**src/rtl/fill_read_engine.sv**
```systemverilog
// rtl/fill_read_engine.sv - single-burst cache line refill engine on an AXI-style read channel
module fill_read_engine #(
    parameter int ADDR_WIDTH = 32,
    parameter int DATA_WIDTH = 32,
    parameter int LINE_WORDS = 4,
    parameter int THREAD_ID  = 0
) (
    input  logic                             clk,
    input  logic                             rst,

    input  logic                             req_valid,
    output logic                             req_ready,
    input  logic [ADDR_WIDTH-1:0]            req_addr,

    output logic                             ARVALID,
    input  logic                             ARREADY,
    output logic [3:0]                       ARID,
    output logic [3:0]                       ARLEN,
    output logic [ADDR_WIDTH-1:0]            ARADDR,

    input  logic                             RVALID,
    output logic                             RREADY,
    input  logic [3:0]                       RID,
    input  logic                             RLAST,
    input  logic [DATA_WIDTH-1:0]            RDATA,

    output logic                             fill_valid,
    input  logic                             fill_ready,
    output logic [LINE_WORDS*DATA_WIDTH-1:0] fill_data,
    output logic                             fill_err
);

    localparam int IDX_W = $clog2(LINE_WORDS);
    localparam int CNT_W = IDX_W + 1;
    // Byte-offset bits inside one line; these are cleared to form the burst address.
    localparam int OFF_W = $clog2(LINE_WORDS * DATA_WIDTH / 8);

    localparam logic [CNT_W-1:0] LAST_CNT = CNT_W'(LINE_WORDS - 1);
    localparam logic [3:0]       MY_ID    = 4'(THREAD_ID);
    localparam logic [3:0]       BURST_LEN = 4'(LINE_WORDS - 1);

    typedef enum logic [1:0] {
        IDLE = 2'd0,
        ADDR = 2'd1,
        DATA = 2'd2,
        DONE = 2'd3
    } state_t;

    state_t                          state_q, state_d;
    logic [ADDR_WIDTH-1:0]           addr_q;
    logic [CNT_W-1:0]                count_q;
    logic                            err_q;
    logic [LINE_WORDS*DATA_WIDTH-1:0] line_q;

    logic                            req_take;
    logic                            beat_acc;
    logic                            beat_mine;
    logic                            at_last_word;
    logic                            burst_end;
    logic [IDX_W-1:0]                store_idx;
    logic [ADDR_WIDTH-1:0]           aligned_addr;

    assign aligned_addr = {req_addr[ADDR_WIDTH-1:OFF_W], {OFF_W{1'b0}}};

    // Request is only taken in IDLE; a request seen in DONE is ignored.
    assign req_take     = (state_q == IDLE) && req_valid;
    assign beat_acc     = (state_q == DATA) && RVALID;
    assign beat_mine    = beat_acc && (RID == MY_ID);
    assign at_last_word = (count_q == LAST_CNT);
    // The burst stops on RLAST or once the line is full, whichever comes first.
    assign burst_end    = beat_mine && (RLAST || at_last_word);
    assign store_idx    = count_q[IDX_W-1:0];

    // Every output is a state decode or a register, so no input reaches an output combinationally.
    assign req_ready  = (state_q == IDLE);
    assign ARVALID    = (state_q == ADDR);
    assign ARID       = MY_ID;
    assign ARLEN      = BURST_LEN;
    assign ARADDR     = addr_q;
    assign RREADY     = (state_q == DATA);
    assign fill_valid = (state_q == DONE);
    assign fill_data  = line_q;
    assign fill_err   = err_q;

    // State register.
    always_ff @(posedge clk) begin
        if (rst) begin
            state_q <= IDLE;
        end else begin
            state_q <= state_d;
        end
    end

    // Next-state logic.
    always_comb begin
        state_d = state_q;
        case (state_q)
            IDLE: if (req_valid)  state_d = ADDR;
            ADDR: if (ARREADY)    state_d = DATA;
            DATA: if (burst_end)  state_d = DONE;
            DONE: if (fill_ready) state_d = IDLE;
            default:              state_d = IDLE;
        endcase
    end

    // Burst address, beat counter, error flag and line storage.
    always_ff @(posedge clk) begin
        if (rst) begin
            addr_q  <= '0;
            count_q <= '0;
            err_q   <= 1'b0;
            line_q  <= '0;
        end else begin
            if (req_take) begin
                addr_q  <= aligned_addr;
                count_q <= '0;
                err_q   <= 1'b0;
            end
            if (beat_acc) begin
                if (beat_mine) begin
                    // Words not reached by a short burst keep their old contents.
                    for (int k = 0; k < LINE_WORDS; k++) begin
                        if (store_idx == IDX_W'(k)) begin
                            line_q[k*DATA_WIDTH +: DATA_WIDTH] <= RDATA;
                        end
                    end
                    count_q <= count_q + CNT_W'(1);
                    // RLAST must coincide exactly with the final word of the line.
                    if (RLAST != at_last_word) begin
                        err_q <= 1'b1;
                    end
                end else begin
                    // Beat for another thread: discarded, but flagged.
                    err_q <= 1'b1;
                end
            end
        end
    end

endmodule

```
**config.mk**
```make
export PLATFORM = asap7
export DESIGN_NAME = fill_read_engine
export DESIGN_NICKNAME = d
export VERILOG_FILES = /design/src/rtl/fill_read_engine.sv
export SDC_FILE = /design/constraint.sdc
export NUM_CORES = 1
export LEC_CHECK = 0
export BUFFER_PORTS_ARGS = -buffer_cell BUFx2_ASAP7_75t_R
export CELL_PAD_IN_SITES_DETAIL_PLACEMENT = 0
export CELL_PAD_IN_SITES_GLOBAL_PLACEMENT = 2
export CORE_MARGIN = 3
export CORE_UTILIZATION = 31
export CORNER = BC
export CTS_BUF_LIST = BUFx16f_ASAP7_75t_R
export CTS_CLUSTER_DIAMETER = 30
export CTS_CLUSTER_SIZE = 20
export DETAILED_ROUTE_END_ITERATION = 12
export PLACE_DENSITY_LB_ADDON = 0.1
export SLEW_MARGIN = 25
export SYNTH_ARGS = -nofsm -noshare
export SYNTH_HDL_FRONTEND = slang
export SYNTH_SLANG_ARGS = --single-unit
```
**constraint.sdc**
```tcl
# times in ps, capacitances in fF
create_clock -name clk -period 190 [get_ports clk]
set_input_delay 28.5 -clock clk [delete_from_list [all_inputs] [get_ports clk]]
set_output_delay 28.5 -clock clk [all_outputs]
set_load 1 [all_outputs]
```
==> impl_metrics.yaml, run 1 <==
setup_path:
  critPathKind: "register to output port"
  crit_fanout: 8
  cp_data_required_time_ps: 162
  r2r_setup_slack_ps: 12
  r2r_end: "ARADDR[7]$_SDFFE_PP0P_"
  arrival_ps: 153
  worst_setup_path_start_kind: "register"
  crit_start: "state_q[1]$_SDFFE_PP0P_"
  r2r-start: "state_q[0]$_SDFFE_PP0P_"
  cp-end-kind: "output port"
  r2r_cells: 5
timing:
  drv_slew: 0
  tightest_slew_ps: 58.8
  setup_viol: 0
  fin_crit_ps: 181
  post-route-period-util_pct: 95.5
  max_freq_mhz: 5510
  finClkSkew_ps: 4.11
  fin_tns_setup_ps: 0
  rsz0062_at_grt: "false"
  max-slew-margin-rel_pct: 81.6
  report.final.hold_viol_count: 0
global_routing:
  grt-ovfl-total: 0
  use_m3_pct: 12.1
  use_m4_pct: 5.00
  grt_util_m2_pct: 13.3
  grt_usage_pct: 6.78
  grt_pass1_vias: 7028
  grt_start_max_net_pins: 26
  grt_busiest_layer: "M2"
  grt_first_pass_wirelength_um: 4540
die:
  start_util_pct: 31.8
  core_um2: 303
  die_h_um: 23.6
  rows: 64
  die_x_um: 23.6
  die_area_um2: 558
  io_pins: 248
clocking:
  h-tree-depth: 4
  cts_tree: "done"
  cts_sinks: 162
  path_clk_slew_ps: 11
  clockBufferDepth: 2
  cts_buffers: 17
  root_buffer: "BUFx16f"
  clock_latency_ps: 47
  cts_setup_buffers: 0
  ctsResizeCount: 0
worst_hold_path:
  holdCritPathClass: "primary input to register"
  min_delay_worst_endpoint: "ARADDR[23]$_SDFFE_PP0P_"
  worst_hold_path.num_cells: 2
  worstHoldStart: "req_addr[23]"
synthesis:
  ys_ff_latch: 162
  syn_inst: 786
  ys_warn_count: 1
  seq_area_frac_synth_pct: 49.1
  avgSynthCellArea_um2: 0.123
  netlist_area_um2: 96.3
  synth_cell_types: 25
drt:
  first_pass_iters: 4
  postRouteAntennaNets: 0
  avgRoutedWirePerCell_um: 2.68
  routed_via_density: 6.34
  drt-total-wl_um: 3210
  drcViolationCount: 0
  drt_iter0_markers: 141
  dr_total_vias: 7572
finish:
  register_area_um2: 47.2
  synthToLayoutAreaGrowth_pct: 33.0
  multi_input_area_um2: 36.4
  fin_cells: 1195
  num_antenna_cells: 0
  n_fill_cell: 1636
  nets: 1129
  drive_gt1_share_pct: 46.1
placed_design:
  dp.final_hpwl_um: 2480
  gp_congestion: 0.548
  place_inst: 1136
  io_buffers: 231
power:
  cellPowerDensity_nw_per_um2: 25700
  peakVddDrop_mv: 12.6
  leakage_nw: 92.3
flow_run:
  max-cap-violations: 0
outcome:
  status: "finished clean"
[cells in the final DEF (no fill, tap or decap), drive strengths merged]
master	n
BUF	329
INV	173
DFFHQN	162
AO21	129
AND3	100
OA211	62
AND2	35
OR2	29
TIELO	10
NOR2	7
NAND2	5
OA21	5
CKINVDC	4
OR4	3
OR5	3
OR3	3
OAI21	3
TIEHI	2
AOI21	1
AO221	1
AO32	1
[power breakdown]
part	internal, mW	switching [mW]
clock network	1.04	0.634
logic	0.154	0.129
registers	1.33	0.00797
total	2.52	0.770
[cell families after synthesis]
family,Yosys count,share of synthesized area (%)
AO/OA/AOI/OAI,202,20.8
buffers and inverters,235,13.0
AND/OR/NAND/NOR,185,17.0
flip-flops,162,49.1
other,2,0.0908
[flip-flops by register name, indices dropped and copies added (netlist names)]
name       cells
count_q        3
ARADDR        28
fill_data    128
state_q        2
fill_err       1
[layout make-up]
class | count | area share [%]
clock inverters | 11 | 1.42
flip-flops and latches | 162 | 36.9
tie cells | 12 | 0.410
inverters | 166 | 5.70
well taps | 128 | 2.91
clock buffers | 21 | 5.26
multi-input cells | 387 | 28.4
repair buffers | 308 | 19.0
[metal layers]
layer | share of wire, % | wire, um
M2 | 38 | 1200
M3 | 42 | 1340
M4 | 13 | 428
M5 | 7.2 | 231
M6 | 0.12 | 4
M7 | 0 | 0
[timing repair]
action                     4_1_cts  5_1_grt
setup endpoints to repair        0        0
hold buffers                    27        0
hold endpoints to repair        27        0
[critical path: stages (launching register included)]
cell      delay (ps)
DFFHQNx1          43
BUFx6f            19
INVx1             10
AND2x2            18
BUFx2             15
[synthesized netlist by cell type, drive strengths merged]
| cell type | instances | area share (%) |
|---|---|---|
| AND2 | 35 | 3.2 |
| AND3 | 100 | 9.1 |
| AO21 | 129 | 12 |
| AO221 | 1 | 0.15 |
| AO32 | 1 | 0.12 |
| AOI21 | 1 | 0.12 |
| BUF | 69 | 5.5 |
| DFFHQN | 162 | 49 |
| INV | 166 | 7.6 |
| NAND2 | 5 | 0.45 |
| NOR2 | 7 | 0.70 |
| OA21 | 5 | 0.53 |
| OA211 | 62 | 7.5 |
| OAI21 | 3 | 0.36 |
| OR2 | 29 | 2.6 |
| OR3 | 3 | 0.27 |
| OR4 | 3 | 0.32 |
| OR5 | 3 | 0.36 |
| TIEHI | 1 | 0.045 |
| TIELO | 1 | 0.045 |
[how the worst max path moves through the flow]
stage                                 end  slack, ps  cells past startpoint
2_1_floorplan  fill_data[34]$_SDFFE_PP0P_          6                      6
3_3_place_gp        count_q[2]$_SDFF_PP0_        -11                      7
3_5_place_dp        count_q[2]$_SDFF_PP0_        -10                      7
4_1_cts                            RREADY          5                      4
5_1_grt                            RREADY          3                      4
6_report                           RREADY          9                      4
[through the flow]
| stage | utilization [%] | hold slack [ps] | total power, mW | instance area, um2 | setup slack (ps) |
|---|---|---|---|---|---|
| 2_1_floorplan | - | 24.8 | 1.55 | 96.7 | 6.33 |
| 3_3_place_gp | 38.8 | 43.7 | 1.65 | 118 | -10.6 |
| 3_5_place_dp | 38.8 | 44.0 | 1.65 | 118 | -10.2 |
| 4_1_cts | 42.2 | 0.184 | 3.32 | 128 | 5.18 |
| 5_1_grt | 42.2 | 0.207 | 3.37 | 128 | 2.82 |
| 6_report | 42.2 | 2.20 | 3.29 | 128 | 8.50 |
(Power assumes the default switching activity.)
==> run 2: changes to the inputs <==
Settings changed: PLACE_DENSITY set to 0.82, PLACE_DENSITY_LB_ADDON 0.1 to not set, SKIP_CTS_REPAIR_TIMING set to 1.
==> impl_metrics.yaml, run 2 (synthesized netlist as in run 1, its figures left out) <==
outcome:
  status: "finished clean"
die:
  core_um2: 303
  start_util_pct: 31.8
  die_area_um2: 558
  die_h_um: 23.6
  rows: 64
  io_pins: 248
  die_x_um: 23.6
setup_path:
  critPathKind: "register to register"
  worstPathCellList: "BUFx3 -> OR4x1 -> BUFx3 -> OA211x2 -> AO21x2"
  cp-end-kind: "register"
  crit_fanout: 19
  cp_data_required_time_ps: 231
  arrival_ps: 223
  critPathTopFamily: "buffers and inverters"
  crit_top_cell: "BUFx3"
  worst_setup_path_start_kind: "register"
  critPathSlowestCell: "DFFHQNx2"
  slowest_delay_ps: 43
  critPathBufInv: 2
timing:
  finClkSkew_ps: 3.54
  max-slew-margin-rel_pct: 67.0
  drv_slew: 0
  fin_tns_setup_ps: 0
  rsz0062_at_grt: "false"
  max_freq_mhz: 5480
  fin_crit_ps: 183
  post-route-period-util_pct: 96.1
  whs_ps: 3.61
  report.final.hold_viol_count: 0
  tightest_slew_ps: 105
  setup_viol: 0
drt:
  postRouteAntennaNets: 0
  drcViolationCount: 0
  top_layer_used: "M5"
  wl_m4_um: 411
  dr_total_vias: 7651
  first_pass_iters: 4
  avgRoutedWirePerCell_um: 2.64
  drt-m2-wl_um: 1200
  routed_via_density: 6.49
  drt_iter0_markers: 208
  m3WireLength_um: 1290
  drt-total-wl_um: 3110
finish:
  drive_gt1_share_pct: 45.3
  synthToLayoutAreaGrowth_pct: 30.5
  largest_reg_flops: 128
  mostFrequentLayoutCells: "BUFx2 (258), INVx1 (167), DFFHQNx1 (161), AO21x1 (109), AND3x1 (100)"
  mostFrequentLayoutCell: "BUFx2"
  n_fill_cell: 1566
  num_antenna_cells: 0
  register_area_um2: 47.3
  nets: 1113
  multi_input_area_um2: 36.4
  final_core_util_pct: 41.4
clocking:
  cts_tree: "done"
  path_clk_slew_ps: 10
  root_buffer: "BUFx16f"
  h-tree-depth: 4
  clockBufferDepth: 2
  clock_latency_ps: 46
  cts_sinks: 162
  cts_buffers: 17
power:
  leakage_nw: 90.4
  peakVddDrop_mv: 12.0
  p_total_mw: 3.21
  cellPowerDensity_nw_per_um2: 25500
global_routing:
  grt_usage_pct: 6.40
  grt-ovfl-total: 0
  grt_start_max_net_pins: 58
  grt_pass1_vias: 6725
  grt_first_pass_wirelength_um: 4310
worst_hold_path:
  holdCritPathClass: "primary input to register"
placed_design:
  io_buffers: 231
  gp_congestion: 0.542
  dp.final_hpwl_um: 2340
flow_run:
  max-cap-violations: 0
run 2: cell count changes in the layout (fill, tap and decap cells not counted):
| cell | change |
|---|---|
| CKINVDCx5p33 | -2 |
| BUFx4f | +1 |
| INVx3 | +4 |
| DFFHQNx2 | +1 |
| INVx5 | -1 |
| BUFx6f | -1 |
| DFFHQNx1 | -1 |
| BUFx16f | -1 |
| CKINVDCx6p67 | -1 |
| INVx2 | -1 |
| INVx6 | +1 |
| BUFx3 | -16 |
| INVx1 | +1 |
run 2: cell type report:
cell class / instances / share of cell area [%]
flip-flops and latches: 162 / 37.6
multi-input cells: 387 / 29.0
repair buffers: 292 / 18.2
inverters: 166 / 5.81
clock buffers: 20 / 5.11
well taps: 128 / 2.97
clock inverters: 12 / 0.894
tie cells: 12 / 0.418
run 2: power by group:
part | leakage, nW | switching (mW) | total, mW | internal, mW
clock network | 7.14 | 0.609 | 1.60 | 0.988
registers | 26.7 | 0.00770 | 1.33 | 1.33
logic | 56.6 | 0.127 | 0.275 | 0.148
run 2: layer usage:
layer | vias up | track usage, %
M1 | 3010 | -
M2 | 4049 | 13.0
M3 | 442 | 11.1
M4 | 150 | 4.68
M5 | 0 | 2.94
M6 | 0 | 0
M7 | - | 0
run 2: path summary, 6_finish.rpt:
path | startpoint | endpoint | slack [ps] | depth (start not counted)
worst max register to register | state_q[1]$_SDFFE_PP0P_ | fill_data[40]$_SDFFE_PP0P_ | 7 | 5
worst min register to register | count_q[2]$_SDFF_PP0_ | count_q[2]$_SDFF_PP0_ | 47 | 2
worst min-delay path | req_addr[30] | ARADDR[30]$_SDFFE_PP0P_ | 4 | 2
worst max-delay path | state_q[1]$_SDFFE_PP0P_ | fill_data[40]$_SDFFE_PP0P_ | 7 | 5
run 2: through the flow:
step / worst slack [ps] / cell area, um2 / cells
final: 7.42 / 126 / 1179
after global routing: 0.112 / 126 / 1179
after CTS: -12.6 / 124 / 1151
after detailed placement: -12.2 / 116 / 1119
after global placement: -10.8 / 116 / 1119
after floorplan: 6.33 / 96.7 / 796
run 2: worst reg2reg max path: stages, from the launching register on:
cell	delay [ps]
DFFHQNx2	43
BUFx3	19
OR4x1	34
BUFx3	28
OA211x2	35
AO21x2	18
